File: src/rtl/font_glyph_engine.sv
// Three-stage text-mode glyph renderer: tile code + pixel position -> RGB.
// Optional blink attribute support is built when FONT_GLYPH_BLINK_EN is defined.
module font_glyph_engine #(
  parameter int CODE_W       = 4,
  parameter int SCALE_LOG2   = 0,
  parameter int COLOR_W      = 12,
  parameter int BLINK_FRAMES = 30
) (
  input  logic               clk,
  input  logic               reset,
  input  logic               pix_tick,
  input  logic               video_on,
  input  logic [9:0]         pixel_x,
  input  logic [9:0]         pixel_y,
  input  logic [CODE_W-1:0]  glyph_code,
  input  logic               blink,
  input  logic               frame_start,
  input  logic [COLOR_W-1:0] fg_color,
  input  logic [COLOR_W-1:0] bg_color,
  output logic [COLOR_W-1:0] rgb,
  output logic               rgb_valid
);

  // Each glyph packs rows 0..15 from MSB to LSB, one byte per row.
  function automatic logic [127:0] glyph(input logic [5:0] c);
    case (c)
      6'd0:    glyph = 128'h003C_6666_666E_7666_6666_6666_663C_0000;
      6'd1:    glyph = 128'h0010_3050_1010_1010_1010_1010_107C_0000;
      6'd2:    glyph = 128'h003C_6606_060C_1830_6060_6066_7E7E_0000;
      6'd3:    glyph = 128'h003C_6606_061C_0606_0606_0666_663C_0000;
      6'd4:    glyph = 128'h000C_1C3C_6CCC_CCFE_0C0C_0C0C_0C1E_0000;
      6'd5:    glyph = 128'h007E_6060_607C_0606_0606_0666_663C_0000;
      6'd6:    glyph = 128'h001C_3060_607C_6666_6666_6666_663C_0000;
      6'd7:    glyph = 128'h007E_6606_060C_0C18_1818_1818_1818_0000;
      6'd8:    glyph = 128'h003C_6666_663C_6666_6666_6666_663C_0000;
      6'd9:    glyph = 128'h003C_6666_6666_3E06_0606_060C_3870_0000;
      6'd10:   glyph = 128'h0000_0000_0030_0000_0000_0030_0000_0000;
      6'd11:   glyph = 128'h0018_3C3C_3C3C_7E7E_FFFF_0018_1800_0000;
      default: glyph = '0;
    endcase
  endfunction

  logic [9:0]         x_s, y_s;
  logic [CODE_W-1:0]  s1_code_q, s1_code_d;
  logic [3:0]         s1_row_q, s1_row_d;
  logic [2:0]         s1_col_q, s1_col_d;
  logic               s1_vid_q, s1_vid_d;
  logic [COLOR_W-1:0] s1_fg_q, s1_fg_d, s1_bg_q, s1_bg_d;
  logic [7:0]         s2_bits_q, s2_bits_d;
  logic [2:0]         s2_col_q, s2_col_d;
  logic               s2_vid_q, s2_vid_d;
  logic [COLOR_W-1:0] s2_fg_q, s2_fg_d, s2_bg_q, s2_bg_d;
  logic [COLOR_W-1:0] rgb_q, rgb_d;
  logic               rgb_valid_q, rgb_valid_d;
  logic [127:0]       rom_glyph;
  logic [6:0]         rom_sh;
  logic               pix_on;
  logic               suppress;
  logic               unused_xy;

  assign x_s = pixel_x >> SCALE_LOG2;
  assign y_s = pixel_y >> SCALE_LOG2;
  assign unused_xy = ^{x_s[9:3], y_s[9:4]};

  always_comb begin
    s1_code_d   = s1_code_q;
    s1_row_d    = s1_row_q;
    s1_col_d    = s1_col_q;
    s1_vid_d    = s1_vid_q;
    s1_fg_d     = s1_fg_q;
    s1_bg_d     = s1_bg_q;
    s2_bits_d   = s2_bits_q;
    s2_col_d    = s2_col_q;
    s2_vid_d    = s2_vid_q;
    s2_fg_d     = s2_fg_q;
    s2_bg_d     = s2_bg_q;
    rgb_d       = rgb_q;
    rgb_valid_d = rgb_valid_q;
    rom_glyph   = glyph(6'(s1_code_q));
    rom_sh      = {4'd15 - s1_row_q, 3'b000};
    pix_on      = s2_bits_q[3'd7 - s2_col_q] & ~suppress;
    if (pix_tick) begin
      s1_code_d   = glyph_code;
      s1_row_d    = y_s[3:0];
      s1_col_d    = x_s[2:0];
      s1_vid_d    = video_on;
      s1_fg_d     = fg_color;
      s1_bg_d     = bg_color;
      s2_bits_d   = rom_glyph[rom_sh +: 8];
      s2_col_d    = s1_col_q;
      s2_vid_d    = s1_vid_q;
      s2_fg_d     = s1_fg_q;
      s2_bg_d     = s1_bg_q;
      rgb_d       = s2_vid_q ? (pix_on ? s2_fg_q : s2_bg_q) : '0;
      rgb_valid_d = s2_vid_q;
    end
  end

  always_ff @(posedge clk) begin
    if (reset) begin
      s1_code_q   <= '0;
      s1_row_q    <= '0;
      s1_col_q    <= '0;
      s1_vid_q    <= 1'b0;
      s1_fg_q     <= '0;
      s1_bg_q     <= '0;
      s2_bits_q   <= '0;
      s2_col_q    <= '0;
      s2_vid_q    <= 1'b0;
      s2_fg_q     <= '0;
      s2_bg_q     <= '0;
      rgb_q       <= '0;
      rgb_valid_q <= 1'b0;
    end else begin
      s1_code_q   <= s1_code_d;
      s1_row_q    <= s1_row_d;
      s1_col_q    <= s1_col_d;
      s1_vid_q    <= s1_vid_d;
      s1_fg_q     <= s1_fg_d;
      s1_bg_q     <= s1_bg_d;
      s2_bits_q   <= s2_bits_d;
      s2_col_q    <= s2_col_d;
      s2_vid_q    <= s2_vid_d;
      s2_fg_q     <= s2_fg_d;
      s2_bg_q     <= s2_bg_d;
      rgb_q       <= rgb_d;
      rgb_valid_q <= rgb_valid_d;
    end
  end

`ifdef FONT_GLYPH_BLINK_EN
  localparam int CNT_W = (BLINK_FRAMES > 1) ? $clog2(BLINK_FRAMES) : 1;

  logic             s1_blink_q, s1_blink_d;
  logic             s2_blink_q, s2_blink_d;
  logic [CNT_W-1:0] cnt_q, cnt_d;
  logic             phase_q, phase_d;

  always_comb begin
    s1_blink_d = s1_blink_q;
    s2_blink_d = s2_blink_q;
    cnt_d      = cnt_q;
    phase_d    = phase_q;
    if (pix_tick) begin
      s1_blink_d = blink;
      s2_blink_d = s1_blink_q;
    end
    if (frame_start) begin
      if (cnt_q == CNT_W'(BLINK_FRAMES - 1)) begin
        cnt_d   = '0;
        phase_d = ~phase_q;
      end else begin
        cnt_d = cnt_q + 1'b1;
      end
    end
  end

  always_ff @(posedge clk) begin
    if (reset) begin
      s1_blink_q <= 1'b0;
      s2_blink_q <= 1'b0;
      cnt_q      <= '0;
      phase_q    <= 1'b0;
    end else begin
      s1_blink_q <= s1_blink_d;
      s2_blink_q <= s2_blink_d;
      cnt_q      <= cnt_d;
      phase_q    <= phase_d;
    end
  end

  assign suppress = s2_blink_q & phase_q;
`else
  logic unused_blink;
  assign unused_blink = ^{blink, frame_start};
  assign suppress = 1'b0;
`endif

  assign rgb       = rgb_q;
  assign rgb_valid = rgb_valid_q;

endmodule
File: config.mk
export PLATFORM = ihp-sg13g2
export DESIGN_NAME = font_glyph_engine
export DESIGN_NICKNAME = d
export VERILOG_FILES = /design/src/rtl/font_glyph_engine.sv
export SDC_FILE = /design/constraint.sdc
export NUM_CORES = 1
export LEC_CHECK = 0
export BUFFER_PORTS_ARGS = -buffer_cell sg13g2_buf_1
export CORE_MARGIN = 30
export CORE_UTILIZATION = 33
export CTS_BUF_LIST = sg13g2_buf_2 sg13g2_buf_4 sg13g2_buf_8
export DETAILED_ROUTE_END_ITERATION = 8
export HOLD_SLACK_MARGIN = 0.02
export PLACE_DENSITY = 0.5
export SLEW_MARGIN = 20
export SYNTH_ARGS = -nofsm -noshare
export SYNTH_HDL_FRONTEND = slang
export SYNTH_SLANG_ARGS = --single-unit
File: constraint.sdc
create_clock -name clk -period 1.6 [get_ports clk]
set_clock_uncertainty 0.2 [all_clocks]
set_input_delay 0.08 -clock clk [delete_from_list [all_inputs] [get_ports clk]]
set_output_delay 0.08 -clock clk [all_outputs]
set_load 0.02 [all_outputs]
After elaboration in Yosys (flattened, before gate mapping):

Memories as Yosys holds them, arrays and structs flattened. A register that Yosys moved wholly into a read port is not among the register bits.
Cells that the tools add are included.

* $lt $le $gt $ge: 1
* mux-type cells: 6
* shift-type cells: 1
* add/sub/neg operators: 2

Operators by type and width (count)
* $shiftx A128 B8 Y8: 1
* $mux W12: 2
* $mux W4: 2
* $lt A3 B4 Y1 const B: 1
* $sub A4 B4 Y4 const A: 1
* $bmux W1 S3: 1
* $sub A3 B3 Y3 const A: 1
* $mux W1: 1

* word-level logic and storage cells: 24
* output and inout bits: 13
* register bits: 85
* memories: 1
* ROM bits: 1360

Memories
* (name not given): words 16, width 85, rd ports 1, clocked after memory_dff 1, write ports 0, line 26 `case (c)`

Depth between registers and ports, before layout:

Gate-level depths: netlist of run 1.

* word-level depth: 5
* depth in mapped cells: 8

Worst setup path before layout of run 1:

No wires, ideal clock.

* kind: flip-flop to flip-flop
* start: reg s2_col_q[2]
* end: reg rgb_q[10] (netlist: rgb[10])
* data arrival time: 0.949 ns
* stages on the path, launching flop included: 7
* path slack: 0.333 ns
* clock period less this slack: 1.267 ns
* setup time: 0.119 ns
* cell sequence: dfrbpq_1 > mux4_1 > mux2_1 > buf_4 > mux2_1 > a22oi_1 > inv_1

* longest elaborated chain between the ends: 5

RTL lines
* from (decl): line 50 `logic [2:0] s2_col_q, s2_col_d;`
* from (signal assigned): line 122 `s2_col_q <= s2_col_d;`
* $sub A3 B3 Y3: line 81 `pix_on = s2_bits_q[3'd7 - s2_col_q] & ~suppress;`
* $bmux W1 S3: line 81
* $mux W1 (not written as such): line 81
* $mux W12 (2 in series): line 94 `rgb_d = s2_vid_q ? (pix_on ? s2_fg_q : s2_bg_q) : '0;`
* to (signal assigned): line 126 `rgb_q <= rgb_d;`
* to (decl): line 53 `logic [COLOR_W-1:0] rgb_q, rgb_d;`

Every way passes these cells. The select of a mux whose other input is x is not followed.
A chain may end at the register's enable or synchronous reset.

Worst setup path in the final report of run 1:

* start: in glyph_code[3]
* end: reg rom_glyph[46] (netlist name)

* longest elaborated chain between the ends: 2

RTL lines
* from (decl): line 15 `input logic [CODE_W-1:0] glyph_code,`
* $mux W4 (no source line) (2 in series)

Every way passes these cells.

==> results of run 1 <==
[flip-flops by register name, summed over array words and instances (netlist names), 3 cells and up]
register / count
rgb: 12
rom_glyph: 52
s1_bg_q: 12
s1_code_q: 4
s1_col_q: 3
s1_fg_q: 12
s1_row_q: 4
s2_bg_q: 12
s2_bits_q: 8
s2_col_q: 3
s2_fg_q: 12
[worst max-delay path by stage]
stage,depth (start not counted),start,slack (ns),endpoint
2_1_floorplan,6,s2_col_q[2],0.33,rgb[10]
3_3_place_gp,7,reset,0.12,rom_glyph[106]
3_5_place_dp,7,reset,0.09,rom_glyph[106]
4_1_cts,8,glyph_code[3],0.04,rom_glyph[46]
5_1_grt,7,s1_row_q[0],0.06,s2_bits_q[6]
6_report,8,glyph_code[3],0.14,rom_glyph[46]
[metal layers]
layer   track usage (%)  up-vias
Metal1                -     2794
Metal2             12.1     2285
Metal3             7.94       59
Metal4                0        0
Metal5                0        -
[kinds of logic (layout without fill, tap and decap cells)]
kind of cell / count (synthesis) / in the layout
AO/OA/AOI/OAI: 159 / 159
XOR/XNOR: 1 / 1
buffers and inverters: 74 / 255
multiplexers: 32 / 32
other: 1 / 137
flip-flops: 137 / 137
AND/OR/NAND/NOR: 239 / 239
[power breakdown]
group | switching, mW | total [mW] | internal (mW)
Combinational | 0.300 | 0.572 | 0.272
Clock | 1.13 | 3.38 | 2.25
Sequential | 0.0606 | 4.87 | 4.81
[area by class of cell]
cell class	count	share of cell area, %
repair buffers	172	11.1
flip-flops and latches	137	44.8
tie cells	137	6.63
clock buffers	49	7.71
clock inverters	9	0.327
multi-input cells	431	28.4
inverters	25	1.05
[repair_timing]
action                                 CTS  global route
hold buffers                            39             0
endpoints found under the hold margin   39             0
setup buffers                            0             2
setup endpoints to repair                0             1
[metrics by stage]
stage	cell area, um2	hold slack [ns]	util [%]	setup WS, ns	power [mW]
CTS	15000	0.0530	43.2	0.0393	8.88
detailed placement	13100	0.0597	37.9	0.0871	5.42
finish	15000	0.0615	43.2	0.137	8.83
global route	15000	0.0945	43.2	0.0631	9.13
floorplan	12600	-0.0101	-	0.333	5.27
global placement	13100	0.0568	37.9	0.122	5.41
[worst max-delay path: stages]
cell and delay (ns):
dlygate4sd3_1 0.36, buf_1 0.07, mux2_1 0.11, nand2_1 0.10, buf_8 0.12, nor2_2 0.04, a221oi_1 0.13, dlygate4sd3_1 0.43
[Yosys cell counts]
cell      count
a21o_1        1
a21oi_1      94
a221oi_1      7
a22oi_1      20
and2_1        1
and4_1        2
buf_1        29
buf_2        11
buf_4         5
buf_8         4
dfrbpq_1    137
inv_1        21
inv_2         2
inv_4         1
inv_8         1
mux2_1       24
mux2_2        1
mux4_1        7
nand2_1      89
nand2_2       5
nand2b_1     70
nand3_1       7
nand3b_1      1
nor2_1       28
nor2_2        5
nor2b_1      14
nor3_1       14
nor3_2        1
o21ai_1      37
or2_1         2
tiehi         1
xnor2_1       1
==> out/summary.txt, run 1 <==
Fillcell total: 2107
Non-filler cells, final: 960
Max-fanout violation count: 1
Max transition margin: 89.6%
Iter 0 DRT Violations: 192
Worst-margin pin slew: 0.260 ns
Max Used Layer: Metal4
Vias post-DR: 5138
Core area: 34700 um2
YS warnings: 1
Most frequent cells in the layout: dfrbpq_1 (137), tiehi (137), buf_1 (123), a21oi_1 (94), nand2_1 (89)
Simple-gate share of the synthesized area: 17.2%
Ant. Diodes: 0
Gr usage total: 4.91%
Synth area leaders: dfrbpq_1 (58%), a21oi_1 (7.3%), nand2_1 (5.6%)
Crit Path Class: in -> reg
Final setup TNS: 0 ns
GPL Wtd Cong: 0.509
CTS root buf: buf_8
Reg2Reg Launch Point: s2_col_q[2]
Chip width: 248 um
Clock sink count: 137
Initial antenna violation count: 0
Metal4 WL: 269 um
Worst Setup End Kind: flip-flop
Yosys reg bits: 137
VDD IR max: 0.00670 V
Crit path DAT: 1.44 ns
Number of iterations in the first detailed-routing pass: 4
# Taps: 0
Xor and xnor area share after synthesis: 0.125%
Required time worst endpoint: 1.58 ns
Area taken by multi-input logic gates: 4250 um2
H-tree depth: 5
Area of the die: 61300 um2
Mapped Cells: 643
NumNets Final: 1007
Reg2reg end: rgb[6]
Worst-path clk slew: 0.03 ns
PwrDens: 589 nW/um2
Dpl hpwl: 16800 um
Max-slew violation count: 0
Complex-gate fraction of the synthesized area: 13.1%
Crit path max fanout: 7
Drt via density: 5.35
Final setup violation count: 0
Hold Vio Cnt, Final: 0
Period utilisation layout: 91.4%
Register area: 6710 um2
Sequential fraction of the synthesis area: 57.8%
Reg2Reg Depth: 6
Cell area after synthesis: 11600 um2
Status: finished, violations left
Share of the synthesized area in the top cell type: 57.8%
Total global routing overflow: 0
Share of layout cells above drive strength 1: 7.81%
Initial Utilization: 33.5%
Wire per inst: 23.1 um
Largest net degree at the start of global routing: 17
Hold Path Class: in -> reg
IO Port Bufs: 51
Worst hold path stage count: 4
Number of global-route vias before repair: 5453
DRT Wirelength: 22200 um
CTS tree: built
Placed Cells: 861
Main combinational cell family by area after synthesis: simple AND/OR/NAND/NOR gates
Tmin final: 1.46 ns
Fmax: 684 MHz
Startpoint types: input port
WL Metal2: 12100 um
Post-DRT Antenna Nets: 0
Leak: 1310 nW
Cell taking the most area after synthesis: dfrbpq_1
Worst skew pair latency: 0.30 ns
Metal3 Routed Length: 9830 um
Violated checks: max-fanout violations
# rows: 49
Mux contribution to synthesized area: 6.22%
Hold Path End: s2_bg_q[4]
CTS Buf Count: 49
RSZ-0062 raised after global routing: no
Longest Clk Path Bufs: 3
DRC Markers: 0
Max-cap violations: 0
CTS-repair resized insts: 0
Chip Height: 248 um
First-pass GRT wire length: 35000 um
Syn Area/Cell: 18.1 um2
Min-delay src: reset
Ports: 67
Syn-to-layout area delta: 29.2%
R2R setup slack: 0.15 ns
Synth unique cells: 32
No activity file was read; power rests on OpenSTA's default activity.
==> inputs of run 2 (changes only) <==
CORE_ASPECT_RATIO = 1.5   (was not set)
CTS_BUF_LIST = sg13g2_buf_16   (was sg13g2_buf_2 sg13g2_buf_4 sg13g2_buf_8)
==> run 2 against run 1 <==
The run still ends with max-fanout violations unresolved. Utilization increased by 3.1 points. Hold slack improved by 0.022 ns. First-iteration DRC count increased by 68%. Global-route usage increased by 0.31 points. Flip-flop and latch count unchanged. Routed wire length increased by 5.9%. Maximum frequency decreased by 2.9%. Setup slack got worse by 0.043 ns. Combinational power increased by 1%. Sequential share of layout area decreased by 2.9 points. Largest cell class unchanged.
==> out/summary.txt, run 2 (synthesis results as in run 1) <==
Status: finished, violations left
Violated checks: max-fanout violations
# rows: 60 (+22%)
Longest Clk Path Bufs: 3 (unchanged)
Leak: 1270 nW (-3.0%)
Worst-margin pin slew: 0.320 ns (+0.0601 ns)
Reg2Reg Launch Point: s2_col_q[2]
Worst skew pair latency: 0.29 ns (about the same)
Fillcell total: 2031 (-3.6%)
Reg2Reg Depth: 6 (unchanged)
Hold Path End: s2_bits_q[7]
Max-fanout violation count: 1 (unchanged)
Reg2reg end: rgb[5]
Most frequent cells in the layout: dfrbpq_1 (137), tiehi (137), buf_1 (121), a21oi_1 (94), nand2_1 (89)
DRC Markers: 0 (unchanged)
CTS Hold Buffers Added: 39 (unchanged)
CTS root buf: buf_16
CTS-repair resized insts: 0 (unchanged)
Ports: 67 (unchanged)
Syn-to-layout area delta: 38.2%
Startpoint types: input port
Chip Height: 290 um (+17%)
Total global routing overflow: 0 (unchanged)
Worst hold path stage count: 2 (-2)
Metal2 Use GR: 15.3% (+3.2 points)
Initial antenna violation count: 0 (unchanged)
Clock sink count: 137 (unchanged)
IO Port Bufs: 51 (unchanged)
Gr usage total: 5.23% (+0.31 points)
NumNets Final: 1007 (unchanged)
DRT Wirelength: 23500 um (+5.9%)
Fmax: 664 MHz (-2.9%)
Number of iterations in the first detailed-routing pass: 5 (+1)
Vias post-DR: 5240 (+2.0%)
# Taps: 0 (unchanged)
Crit path DAT: 1.47 ns (+0.03 ns)
Iter 0 DRT Violations: 322 (+68%)
RSZ-0062 raised after global routing: no
Min-delay src: rom_glyph[87]
Tmin final: 1.51 ns (+0.0434 ns)
Max transition margin: 87.2% (-2.4 points)
CTS tree: built
PwrDens: 711 nW/um2 (+21%)
Largest register FFs: 52 (unchanged)
Required time worst endpoint: 1.56 ns (-0.02 ns)
Number of global-route vias before repair: 5325 (-2.3%)
Max-slew violation count: 0 (unchanged)
CTS Buf Count: 49 (unchanged)
Largest net degree at the start of global routing: 17 (unchanged)
Drt via density: 5.46 (+2.0%)
Final setup TNS: 0 ns (unchanged)
Max-cap violations: 0 (unchanged)
Crit path max fanout: 7 (unchanged)
Initial Utilization: 33.5% (+0.053 points)
Area of the die: 61700 um2 (+0.76%)
Share of layout cells above drive strength 1: 8.02% (+0.21 points)
Hold Path Class: reg -> reg
Final setup violation count: 0 (unchanged)
Ant. Diodes: 0 (unchanged)
GRT Max-Usage Layer: Metal2
Crit Path Class: in -> reg
First-pass GRT wire length: 36500 um (+4.0%)
Hold Vio Cnt, Final: 0 (unchanged)
Period utilisation layout: 94.1% (+2.7 points)
GPL Wtd Cong: 0.483 (-5.1%)
R2R setup slack: 0.13 ns (-0.02 ns)
Core area: 34600 um2 (-0.16%)
Post-DRT Antenna Nets: 0 (unchanged)
Post-layout util: 46.3% (+3.1 points)
Metal4 Usage GRT: 0.0489% (+0.049 points)
Worst Setup End Kind: flip-flop
Chip width: 213 um (-14%)
VDD IR max: 0.00711 V (+6.0%)
Dpl hpwl: 18400 um (+9.6%)
Wire per inst: 24.5 um (+5.9%)
Worst-path clk slew: 0.02 ns (about the same)
Setup Buffers After CTS: 0 (unchanged)
Metal3 Usage GRT: 6.48% (-1.5 points)
H-tree depth: 5 (unchanged)
==> run 2: how the worst max path moves through the flow <==
stage | cells past startpoint | slack (ns) | end | start
after CTS | 6 | 0.11 | s2_bits_q[4] | s1_row_q[0]
after floorplan | 6 | 0.33 | rgb[10] | s2_col_q[2]
after global placement | 8 | 0.1 | s1_fg_q[1] | pix_tick
final | 8 | 0.09 | rom_glyph[68] | reset
after detailed placement | 8 | 0.05 | s1_fg_q[1] | pix_tick
after global routing | 8 | 0.04 | rom_glyph[68] | reset
==> run 2: critical path: stages <==
cell and delay [ns]:
dlygate4sd3_1 0.36, buf_1 0.08, inv_1 0.13, nand2_2 0.13
inv_8 0.04, xnor2_1 0.18, nor2b_1 0.32, nand2b_1 0.14
==> run 2: layer usage <==
layer	routed length, um	part of all wire (%)
Metal5	0	0
Metal4	616	2.6
Metal3	8200	35
Metal2	14700	62
==> run 2: report_power, final <==
group          total (mW)  internal, mW  switching, mW
logic               0.580         0.272          0.308
registers            4.88          4.82         0.0616
clock network        5.94          4.44           1.50
total                11.4          9.53           1.87
==> run 2: area by class of cell <==
| cell class | count | area [um2] | share of cell area (%) |
|---|---|---|---|
| sequential | 137 | 6710 | 41.8 |
| multi-input combinational | 431 | 4250 | 26.5 |
| clock buffer | 49 | 2220 | 13.9 |
| timing repair buffer | 172 | 1650 | 10.3 |
| tie | 137 | 994 | 6.20 |
| inverter | 25 | 158 | 0.984 |
| clock inverter | 9 | 49.0 | 0.305 |
==> run 2: metrics by stage <==
stage	area, um2	hold slack (ns)	total power [mW]	setup slack (ns)	std cells
final	16000	0.0836	11.4	0.0938	960
after global routing	16000	0.0975	11.7	0.0414	960
after CTS	16000	0.0809	11.5	0.107	960
after floorplan	12600	-0.0101	5.27	0.333	779
after detailed placement	13100	0.0576	5.43	0.0494	863
after global placement	13100	0.0542	5.42	0.0973	863
